--- config.mk ---
export PLATFORM = ihp-sg13g2
export DESIGN_NAME = program_sequencer_flat
export DESIGN_NICKNAME = d
export VERILOG_FILES = /design/src/rtl/program_sequencer_if.sv /design/src/rtl/program_sequencer.sv /design/src/flat_wrapper.sv
export SDC_FILE = /design/constraint.sdc
export NUM_CORES = 1
export LEC_CHECK = 0
export BUFFER_PORTS_ARGS = -buffer_cell sg13g2_buf_2
export CAP_MARGIN = 40
export CORE_MARGIN = 22
export CORE_UTILIZATION = 45
export CTS_CLUSTER_SIZE = 5
export DETAILED_ROUTE_END_ITERATION = 10
export PLACE_DENSITY = 0.66
export RECOVER_POWER = 25
export SYNTH_ARGS = -nofsm -noshare
export SYNTH_HDL_FRONTEND = slang
export SYNTH_SLANG_ARGS = --single-unit
--- constraint.sdc ---
create_clock -name CLK50 -period 2.1 [get_ports CLK50]
set_clock_uncertainty 0.1 [all_clocks]
set_input_delay 0.42 -clock CLK50 [delete_from_list [all_inputs] [get_ports CLK50]]
set_output_delay 0.42 -clock CLK50 [all_outputs]
set_load 0.1 [all_outputs]
--- src/rtl/program_sequencer_if.sv ---
// program_sequencer_if: program load, run control and processor-side signals of program_sequencer
interface program_sequencer_if #(parameter int ADDR_W = 4);
  logic WrEn, Start, Stop, Consumed, Done, STEP, Busy, Halted, Err;
  logic [9:0] WrData, DOUT;
  logic [ADDR_W-1:0] PC;
  logic [ADDR_W:0] Len;
`ifdef SEQ_SINGLE_STEP_EN
  logic StepReq;
  modport master(input WrEn, WrData, Start, Stop, Consumed, Done, StepReq,
                 output DOUT, STEP, PC, Len, Busy, Halted, Err);
  modport slave(output WrEn, WrData, Start, Stop, Consumed, Done, StepReq,
                input DOUT, STEP, PC, Len, Busy, Halted, Err);
`else
  modport master(input WrEn, WrData, Start, Stop, Consumed, Done,
                 output DOUT, STEP, PC, Len, Busy, Halted, Err);
  modport slave(output WrEn, WrData, Start, Stop, Consumed, Done,
                input DOUT, STEP, PC, Len, Busy, Halted, Err);
`endif
endinterface

--- src/rtl/program_sequencer.sv ---
// program_sequencer: stores a short program and feeds it to the 10-bit processor with paced STEP pulses.
// SEQ_SINGLE_STEP_EN adds StepReq: once the gap expires, each STEP waits for a StepReq rising edge.
module program_sequencer #(
  parameter int DEPTH   = 16,
  parameter int ADDR_W  = 4,
  parameter int GAP     = 3,
  parameter int TIMEOUT = 64
) (
  input logic CLK50,
  input logic Clr,
  program_sequencer_if.master bus
);
  localparam logic [2:0] IDLE = 3'd0, ISSUE = 3'd1, WAIT = 3'd2, DRAIN = 3'd3, HALT = 3'd4;
  localparam int GW = $clog2(GAP + 1);
  localparam int CW = $clog2(TIMEOUT + 1);
  logic [9:0] mem [DEPTH];
  logic [2:0] state_q, state_d;
  logic [ADDR_W:0] pc_q, pc_d, len_q, len_d;
  logic [GW-1:0] gap_q, gap_d;
  logic [CW-1:0] cnt_q, cnt_d;
  logic [9:0] dout_q, dout_d, word;
  logic step_q, step_d, err_q, err_d, busy_q, busy_d, halted_q, halted_d, we, full, go, run;
`ifdef SEQ_SINGLE_STEP_EN
  logic req_q;
  always_ff @(posedge CLK50) req_q <= Clr ? 1'b0 : bus.StepReq;
  assign go = bus.StepReq & ~req_q;
`else
  assign go = 1'b1;
`endif
  assign full = len_q == (ADDR_W+1)'(DEPTH);
  assign we = bus.WrEn && state_q == IDLE && !full;
  assign run = state_q == ISSUE || state_q == WAIT || state_q == DRAIN;
  always_comb begin
    state_d = state_q;
    pc_d = pc_q;
    len_d = len_q + (ADDR_W+1)'(we);
    gap_d = gap_q;
    cnt_d = cnt_q;
    step_d = 1'b0;
    err_d = err_q | (bus.WrEn && state_q == IDLE && full);
    case (state_q)
      IDLE, HALT: if (bus.Start && !bus.Stop && len_d != '0) begin
        state_d = ISSUE;
        pc_d = '0;
        step_d = 1'b1;
      end
      ISSUE: begin
        state_d = WAIT;
        gap_d = GW'(GAP - 1);
        pc_d = pc_q + (ADDR_W+1)'(bus.Consumed);
      end
      WAIT: if (bus.Done && pc_q == len_q) state_d = HALT;
        else if (gap_q != '0) gap_d = gap_q - GW'(1);
        else if (go) begin
          state_d = pc_q == len_q ? DRAIN : ISSUE;
          step_d = 1'b1;
          cnt_d = '0;
        end
      DRAIN: if (bus.Done) state_d = HALT;
        else if (step_q) begin
          cnt_d = cnt_q + CW'(1);
          gap_d = GW'(GAP - 1);
        end
        else if (gap_q != '0) gap_d = gap_q - GW'(1);
        else if (go) begin
          state_d = cnt_q == CW'(TIMEOUT) ? HALT : DRAIN;
          err_d = err_q | (cnt_q == CW'(TIMEOUT));
          step_d = cnt_q != CW'(TIMEOUT);
        end
      default: state_d = IDLE;
    endcase
    if (bus.Stop && run) begin
      state_d = IDLE;
      pc_d = pc_q;
      step_d = 1'b0;
      err_d = err_q;
    end
    // a word written in the same cycle as Start must reach DOUT without a memory round trip
    word = (we && len_q == pc_d) ? bus.WrData : mem[pc_d[ADDR_W-1:0]];
    dout_d = ((state_d == ISSUE || state_d == WAIT) && pc_d < len_d) ? word : '0;
    busy_d = state_d == ISSUE || state_d == WAIT || state_d == DRAIN;
    halted_d = state_d == HALT;
  end
  always_ff @(posedge CLK50) if (we && !Clr) mem[len_q[ADDR_W-1:0]] <= bus.WrData;
  always_ff @(posedge CLK50) begin
    if (Clr) begin
      state_q <= IDLE;
      pc_q <= '0;
      len_q <= '0;
      gap_q <= '0;
      cnt_q <= '0;
      dout_q <= '0;
      step_q <= 1'b0;
      err_q <= 1'b0;
      busy_q <= 1'b0;
      halted_q <= 1'b0;
    end else begin
      state_q <= state_d;
      pc_q <= pc_d;
      len_q <= len_d;
      gap_q <= gap_d;
      cnt_q <= cnt_d;
      dout_q <= dout_d;
      step_q <= step_d;
      err_q <= err_d;
      busy_q <= busy_d;
      halted_q <= halted_d;
    end
  end
  assign bus.DOUT = dout_q;
  assign bus.STEP = step_q;
  assign bus.PC = pc_q[ADDR_W-1:0];
  assign bus.Len = len_q;
  assign bus.Busy = busy_q;
  assign bus.Halted = halted_q;
  assign bus.Err = err_q;
endmodule
--- src/flat_wrapper.sv ---
// flat-port wrapper written by rule: the top's interface ports become plain ports
module program_sequencer_flat 
#(
  parameter int DEPTH   = 16,
  parameter int ADDR_W  = 4,
  parameter int GAP     = 3,
  parameter int TIMEOUT = 64
)
  (CLK50, Clr, bus_WrEn, bus_WrData, bus_Start, bus_Stop, bus_Consumed, bus_Done, bus_DOUT, bus_STEP, bus_PC, bus_Len, bus_Busy, bus_Halted, bus_Err);
  program_sequencer_if #(.ADDR_W(ADDR_W)) bus_i ();
  input logic CLK50;
  input logic Clr;
  input wire logic [$bits(bus_i.WrEn)-1:0] bus_WrEn;
  input wire logic [$bits(bus_i.WrData)-1:0] bus_WrData;
  input wire logic [$bits(bus_i.Start)-1:0] bus_Start;
  input wire logic [$bits(bus_i.Stop)-1:0] bus_Stop;
  input wire logic [$bits(bus_i.Consumed)-1:0] bus_Consumed;
  input wire logic [$bits(bus_i.Done)-1:0] bus_Done;
  output wire logic [$bits(bus_i.DOUT)-1:0] bus_DOUT;
  output wire logic [$bits(bus_i.STEP)-1:0] bus_STEP;
  output wire logic [$bits(bus_i.PC)-1:0] bus_PC;
  output wire logic [$bits(bus_i.Len)-1:0] bus_Len;
  output wire logic [$bits(bus_i.Busy)-1:0] bus_Busy;
  output wire logic [$bits(bus_i.Halted)-1:0] bus_Halted;
  output wire logic [$bits(bus_i.Err)-1:0] bus_Err;
  assign bus_i.WrEn = bus_WrEn;
  assign bus_i.WrData = bus_WrData;
  assign bus_i.Start = bus_Start;
  assign bus_i.Stop = bus_Stop;
  assign bus_i.Consumed = bus_Consumed;
  assign bus_i.Done = bus_Done;
  assign bus_DOUT = bus_i.DOUT;
  assign bus_STEP = bus_i.STEP;
  assign bus_PC = bus_i.PC;
  assign bus_Len = bus_i.Len;
  assign bus_Busy = bus_i.Busy;
  assign bus_Halted = bus_i.Halted;
  assign bus_Err = bus_i.Err;
  program_sequencer #(.DEPTH(DEPTH), .ADDR_W(ADDR_W), .GAP(GAP), .TIMEOUT(TIMEOUT)) u_core (.CLK50(CLK50), .Clr(Clr), .bus(bus_i));
endmodule
# Word-level counts from Yosys, hierarchy flattened
# Memory sizes are Yosys's and may differ from the RTL's. A register that Yosys moved wholly into a read port is not among the register bits.
# Index checks and enable logic that the tools add are counted.
# totals
reg_bits	26
elab_cells	96
memories	1
output_inout_bits	23
inputBits	17
ramBits	160
# classes
n_bitwise	3
mux	36
n_reduce_logical	26
addsub	4
n_eq_ne	16
n_lt_le_gt_ge	1
# mem_list
memory	depth	width	rd	rd_clocked_by_memory_dff	write_ports	line_no	source
u_core.mem	16	10	1	1	1	program_sequencer.sv:16	logic [9:0] mem [DEPTH];
# ops
operator	count
$mux W7	4
$mux W3	8
$pmux W7 S2	1
$eq A3 B2 Y1 const B	4
$mux W1	12
$pmux W3 S4	1
$add A5 B1 Y5	2
$mux W2	5
$mux W5	2
$pmux W5 S2	1
$logic_and A1 B1 Y1	9
$add A7 B1 Y7 const B	1
$eq A7 B7 Y1 const B	1
$ne A7 B7 Y1 const B	1
$eq A3 B1 Y1 const B	2
$eq A3 B3 Y1 const B	2
$ne A2 B2 Y1 const B	3
$pmux W2 S3	1
$reduce_or A2 Y1	3
$eq A5 B5 Y1	1
$eq A5 B5 Y1 const B	1
$lt A5 B5 Y1	1
$reduce_and A5 Y1	1
$reduce_bool A5 Y1	1
other kinds (11)	18

# Longest topological paths before layout
# Gate-level depths: netlist (run 1).
# depth
depth_word	14
ltp_mapped	15
ltp_nobuf	9

# Worst setup path after synthesis (run 1)
# No wires, ideal clock.
# synth_path
path_type	reg-to-reg
startpoint	register u_core.len_q[0] (netlist: u_core.bus.Len[0])
endpoint	register u_core.dout_q[0] (netlist: u_core.bus.DOUT[0]), read port of u_core.mem
setup_ns	0.117
period_less_slack_ns	2.463
t_required_ns	1.883
setup_slack_ns	-0.363
n_path_buf	4
arrival_ns	2.246
stages_incl_launch_ff	13
cell_sequence	dfrbpq_1 buf_2 nand4_1 or3_1 buf_1 a221oi_1 or2_1 buf_2 buf_2 mux4_1 mux4_1 mux2_1 and2_1
# synth_via
elab_chain_len	14
word_cells_on_any_way	24
classes_between	add/sub (1); order compare (1); eq/ne (4); mux (9); bitwise (1); reduce/logical (8)
# synth_rtl
item	line_no	source
start: declaration	program_sequencer.sv:18	logic [ADDR_W:0] pc_q, pc_d, len_q, len_d;
start signal: assignment	program_sequencer.sv:100	len_q <= len_d;
branches (longest 14 deep; another with $add A5 B1 Y5)	n/a	
end: declaration	program_sequencer.sv:21	logic [9:0] dout_q, dout_d, word;
# Several ways; the timed one is not identified.
# A chain may end at the register's enable or synchronous reset.

# Worst setup path after layout (run 1)
# layout_path
startpoint	register u_core.state_q[0]
endpoint	register u_core.dout_q[3] (netlist: u_core.bus.DOUT[3]), read port of u_core.mem
# layout_via
elab_chain_len	14
word_cells_on_any_way	32
classes_between	add/sub (1); order compare (1); eq/ne (6); mux (11); bitwise (1); reduce/logical (12)
# layout_rtl
item	line_no	source
start: declaration	program_sequencer.sv:17	logic [2:0] state_q, state_d;
start signal: assignment	program_sequencer.sv:98	state_q <= state_d;
branches (longest 14 deep; another with $add A5 B1 Y5)	n/a	
# Several ways; the timed one is not identified.

==> metrics.txt, run 1 <==
status finished, violations left; failing checks max-fanout violations, negative setup slack; P_leak 1210 nW; WP data arrival 2.27 ns; CP Launch Type register; Synth Flop Type dfrbpq_1; Final Hold Viols 0; I/O Pins 40; initial antenna violation count 0; Critical Path End u_core.bus.DOUT[3]; number of global-route vias before repair 6834; period utilization 100%; die area 58400 um2; most common cell after layout, fill and taps aside tiehi; largest net degree at the start of global routing 17; Residual DRC 0; Core Region 38800 um2; Mapped Cells 753; syn_area_per_cell 23.3 um2; via density per instance 5.84; First-pass DRT Iterations 4; Cell Pwr Density 446 nW/um2; CTS Sinks 195; Cell Area, Synth 17600 um2; GPL Wtd Cong 0.465; CP Data Required Time 2.26 ns; die height 242 um; crit-path cells or2_1 > o21ai_1 > a22oi_1 > a221oi_1 > a221oi_1 > a221oi_1 > o21ai_1 > a221oi_1 > buf_2 > buf_4 > and3_1; global route overflow 0; clock slew at reported path FFs 0.03 ns; critical path's most frequent cell a221oi_1; post-synthesis sequential area ratio 54.3%; WL final 32.5 mm; Ant. Diodes 0; # H-tree levels 5; Tapcell Cnt 0; Fmax 474 MHz; chip width 242 um; Final Core Density 56.2%; root buffer cell buf_8; Max rail drop VDD 6.22 mV; synth unique cells 34; Crit-path slowest cell a221oi_1; setup ws final -0.00985 ns; Least-Margin Pin Slew 0.426 ns; cell family with most CP delay compound AO/OA/AOI/OAI gates; Rows 52; commonest non-fill, non-tap cells in the layout tiehi, dfrbpq_1, mux2_1; 1st-iter DRT viols 353; HPWL Detailed 23.6 mm; Largest stage delay, worst path 0.23 ns; RSZ-0062 raised after global routing yes; crit-path max FO 4; latest clock arrival within the worst-skew pair 0.37 ns; Layout area overhead 24.0%; Total Routing Usage GR 7.43%; Hold Crit Class primary input to register; vias 6524; slack of the worst reg-to-reg path -0.01 ns; nets@finish 1133; final setup vio count 1; synth warn 1; Initial Util 45.3%; max_cap viols 0; worst flop-to-flop path endpoint u_core.bus.DOUT[3]; Crit. path cell count 11; fill cell count 2001; R2R depth 11; post-layout min period 2.11 ns; WP buf/inv 2; Max Slew Vio Count 0; Worst Setup Path Type register to register; Place WS -0.224 ns; post-route ant nets 0; Clock Path Buffers 3; Critical Path Sink Type register; Crit Reg-Reg Startpoint u_core.state_q[0]; worst hold stages 2; Synth Register Bits 195; TritonCTS clock tree built; first-pass GRT wire length 49.1 mm; WL per Instance 29.1 um; share of cells above drive strength 1 13.4%; crit path from u_core.state_q[0]; CTS Hold Buffers Added 0; max-fanout violation count 1; CTS Buf Count 49; Max-slew headroom 83.0%; Port-buffer cells 39
-- cell families after synthesis --
kind of cell,count (synthesis),share of synthesized area (%)
AO/OA/AOI/OAI,58,3.45
XOR/XNOR,14,1.16
buffers and inverters,99,4.58
flip-flops,195,54.3
multiplexers,219,27.9
other,1,0.0413
AND/OR/NAND/NOR,167,8.48
-- area by class of cell --
cell class / count / area [um2] / share of cell area (%)
sequential: 195 / 9560 / 43.9
multi-input combinational: 458 / 7240 / 33.2
timing repair buffer: 202 / 1970 / 9.03
clock buffer: 49 / 1500 / 6.90
tie: 195 / 1420 / 6.49
inverter: 15 / 81.6 / 0.375
clock inverter: 3 / 16.3 / 0.0749
-- cells in the mapped netlist, types with 2 or more instances --
cell type    n  area [um2]
mux2_1     172        3120
a21o_1       3        38.1
a221oi_1    11         160
or4_1        2        29.0
xnor2_1      7         102
inv_1       15        81.6
a22oi_1      5        54.2
buf_2       13         118
and3_1       4        50.8
nor3_1      13         118
and2_1      20         181
nand3_1     18         163
dfrbpq_1   195        9550
buf_1       64         464
mux4_1      47        1790
or2_1        7        63.5
nor2_1      36         261
o21ai_1     18         163
or3_1        3        38.1
nor4_1       3        32.7
nand3b_1     6        76.2
buf_4        5        72.6
nand2_1     31         225
nand2b_1     5        45.4
nor2b_1      7        63.5
nand4_1      9        98.0
a21oi_1     21         191
xor2_1       7         102
-- report_power, final --
| part | switching [mW] | internal, mW | total (mW) |
|---|---|---|---|
| Clock | 1.14 | 2.27 | 3.41 |
| Combinational | 0.343 | 0.445 | 0.788 |
| Sequential | 0.0985 | 5.43 | 5.53 |
| Total | 1.58 | 8.14 | 9.72 |
-- what timing repair did --
| action | CTS | global route |
|---|---|---|
| setup buffers | 1 | 13 |
| pin swaps | 1 | 14 |
| cloned | 0 | 0 |
| setup endpoints to repair | 1 | 10 |
| gates resized for setup | 0 | 15 |
-- worst register-to-register path: cells and delay by family (launching register included) --
family / cells / stage delay (ns)
and+or+nand+nor: 2 / 0.25
AOI/OAI and AO/OA: 7 / 1.22
buffers and inverters: 2 / 0.25
DFF: 1 / 0.18
-- per-layer routing --
metal	vias up	routed length (um)	part of all wire [%]	track usage [%]
Metal3	108	14000	43	11.7
Metal1	3441	-	-	-
Metal2	2975	17900	55	18.8
Metal4	0	592	1.8	0
Metal5	-	0	0	0
-- worst min path at each step --
stage / slack [ns] / from / endpoint
after floorplan: 0.18 / u_core.cnt_q[6] / u_core.cnt_q[6]
after global placement: 0.19 / u_core.bus.Err / u_core.bus.Err
after detailed placement: 0.20 / u_core.bus.Err / u_core.bus.Err
after CTS: 0.12 / bus_WrData[7] / u_core.mem[2][7]
after global routing: 0.13 / bus_WrData[7] / u_core.mem[2][7]
final: 0.16 / bus_WrData[7] / u_core.mem[2][7]
-- sequential cells by signal (all words and copies together) (netlist names) --
register / flops
u_core.bus.Busy: 1
u_core.bus.DOUT: 10
u_core.bus.Err: 1
u_core.bus.Len: 5
u_core.bus.STEP: 1
u_core.cnt_q: 7
u_core.gap_q: 2
u_core.mem: 160
u_core.pc_q: 5
u_core.state_q: 3
-- per-stage QoR --
step           std cells  power (mW)   TNS, ns  hold slack (ns)  instance area, um2
6_report            1117        9.72  -0.00985            0.157               21800
3_5_place_dp        1051        6.35     -1.99            0.197               20100
2_1_floorplan        947        6.16    -0.269            0.181               19100
5_1_grt             1117        10.0     -1.10            0.128               21800
4_1_cts             1104        9.76         0            0.123               21600
3_3_place_gp        1051        6.34     -1.79            0.195               20100
(Power assumes the default switching activity.)
==> inputs of run 2 (changes only) <==
--- a/config.mk
+++ b/config.mk
@@ -11,6 +11,7 @@
 export CORE_UTILIZATION = 45
 export CTS_CLUSTER_SIZE = 5
 export DETAILED_ROUTE_END_ITERATION = 10
+export GPL_TIMING_DRIVEN = 0
 export PLACE_DENSITY = 0.66
 export RECOVER_POWER = 25
 export SYNTH_ARGS = -nofsm -noshare
==> run 2 against run 1 <==
Effect of this change: the flow still finishes with violations (max-fanout violations, negative setup slack); final cell count about the same; non-clock buffer count down 2; clock power about the same; design area up 0.58%; first-iteration DRC count up 28%; routed wire length up 12%; total power up 0.42%; core utilization up 0.33 points; critical path depth up 3; clock-buffer cell count up 1; die area unchanged; register-to-register slack worse by 0.11 ns; critical path type unchanged; largest power group unchanged; highest routed layer unchanged.
==> metrics.txt, run 2 (synthesized netlist as in run 1, its figures left out) <==
status finished, violations left; failing checks max-fanout violations, negative setup slack; root buffer cell buf_8; Clock power frac 35.1% (about the same); max reg flops 160 (unchanged); WL final 36.3 mm (+12%); global route overflow 0 (unchanged); vias 6712 (+2.9%); Max Slew Vio Count 0 (unchanged); Pint 8.15 mW (about the same); post-route ant nets 0 (unchanged); sequential share of power 56.7% (-0.2 points); Fmax 450 MHz (-5.1%); RSZ-0062 raised after global routing yes; most common cell after layout, fill and taps aside tiehi; Ant. Diodes 0 (unchanged); worst hold stages 2 (unchanged); final non-filler cell area 21900 um2 (+0.58%); Max rail drop VDD 5.57 mV (-10%); R2R depth 14 (+3); HPWL Detailed 26.0 mm (+10%); initial antenna violation count 0 (unchanged); CTS Hold Buffers Added 0 (unchanged); WL per Instance 32.5 um (+12%); largest net degree at the start of global routing 17 (unchanged); I/O Pins 40 (unchanged); Residual DRC 0 (unchanged); 1st-iter DRT viols 451 (+28%); via density per instance 6.01 (+3.0%); Clock Path Buffers 3 (unchanged); # H-tree levels 5 (unchanged); Critical Path Sink Type register; nets@finish 1131 (-0.18%); TritonCTS clock tree built; CTS Sinks 195 (unchanged); setup ws final -0.124 ns (-0.114 ns); Switching Share 16.6% (+0.31 points); Port-buffer cells 27 (-31%); Final Hold Viols 0 (unchanged); final setup vio count 10 (+9); CP Data Required Time 2.26 ns (about the same); period utilization 106% (+5.4 points); CP Launch Type register; Tapcell Cnt 0 (unchanged); Max-slew headroom 83.0% (about the same); max_cap viols 0 (unchanged); Hold Crit Class register to register; post-layout min period 2.22 ns (+0.114 ns); Core Region 38800 um2 (unchanged); commonest non-fill, non-tap cells in the layout tiehi, dfrbpq_1, mux2_1; WP data arrival 2.39 ns (+0.12 ns); Layout area overhead 24.7%; first-pass GRT wire length 53.2 mm (+8.2%); Least-Margin Pin Slew 0.426 ns (+0.000499 ns); latest clock arrival within the worst-skew pair 0.38 ns (about the same); share of cells above drive strength 1 13.2% (-0.26 points); max-fanout violation count 1 (unchanged); Post-Route Hold Slack 0.203 ns (+0.0465 ns); Total Routing Usage GR 8.26% (+0.83 points); die height 242 um (unchanged); chip width 242 um (unchanged); fill cell count 1977 (-1.2%); Worst Setup Path Type register to register; GPL Wtd Cong 0.460 (-1.1%); clock slew at reported path FFs 0.03 ns (about the same); number of global-route vias before repair 6892 (+0.85%); Rows 52 (unchanged); Cell Pwr Density 446 nW/um2 (-0.16%); Initial Util 45.3% (unchanged); Sw Pwr 1.62 mW (+2.3%); Combinational Power Share 8.3% (+0.2 points); die area 58400 um2 (unchanged); crit-path max FO 8 (+4); P_leak 1200 nW (-0.17%); CTS Buf Count 49 (unchanged); post-placement cell area 19700 um2 (-1.9%); First-pass DRT Iterations 5 (+1)
[run 2: cell count changes in the layout (fill, tap and decap cells not counted), moves of 2 or more]
| cell | delta |
|---|---|
| buf_2 | -13 |
| nor3_1 | -3 |
| buf_1 | +7 |
| buf_8 | +3 |
| nor3_2 | +3 |
| buf_16 | +2 |
[run 2: worst max-delay path, cell delays in order, from the launching register on]
cell	delay (ns)
dfrbpq_1	0.21
buf_8	0.10
nor4_2	0.12
o21ai_1	0.09
buf_2	0.10
a221oi_1	0.17
buf_2	0.13
buf_1	0.07
or2_1	0.10
buf_8	0.09
buf_2	0.14
mux4_1	0.26
mux4_1	0.20
mux2_1	0.13
and2_1	0.08
[run 2: through the flow]
stage / setup WS, ns / utilization (%) / cells / TNS, ns / power, mW
global placement: -0.472 / 49.9 / 974 / -6.14 / 6.30
CTS: -0.242 / 55.9 / 1100 / -2.15 / 9.78
global route: -0.263 / 56.5 / 1116 / -2.44 / 10.0
detailed placement: -1.06 / 50.8 / 1023 / -28.50 / 6.34
finish: -0.124 / 56.5 / 1116 / -1.08 / 9.77
floorplan: -0.0606 / - / 947 / -0.269 / 6.16
[run 2: area by class of cell]
cell class | instances | area (um2) | share of cell area [%]
clock buffer | 50 | 1510 | 6.90
buffer | 76 | 746 | 3.40
clock inverter | 3 | 16.3 | 0.0745
tie | 195 | 1420 | 6.46
multi-input combinational | 458 | 7280 | 33.2
inverter | 15 | 81.6 | 0.372
sequential | 195 | 9560 | 43.6
timing repair buffer | 124 | 1310 | 5.98
[run 2: power groups by stage]
stage               Combinational (mW)  Sequential (mW)  Clock [mW]
floorplan                        0.565             5.60           0
detailed placement               0.761             5.58           0
CTS                              0.792             5.53        3.46
global placement                 0.735             5.57           0
global route                     0.868             5.55        3.61
finish                           0.807             5.53        3.42
[run 2: path summary, 6_finish.rpt]
check / startpoint / to / slack, ns
max: u_core.bus.Len[0] / u_core.bus.DOUT[9] / -0.12
min: u_core.bus.Err / u_core.bus.Err / 0.20
max reg2reg: u_core.bus.Len[0] / u_core.bus.DOUT[9] / -0.12
min reg2reg: u_core.bus.Err / u_core.bus.Err / 0.20
[run 2: timing repair]
item,4_1_cts,5_1_grt
pin swaps,12,22
setup endpoints to repair,141,139
setup buffers,28,22
cloned,0,0
resized for setup,63,30
[run 2: per-layer routing]
metal   wire length [um]  track usage [%]
Metal2             19600             21.0
Metal5                 0                0
Metal4              1130            0.232
Metal3             15600             12.7
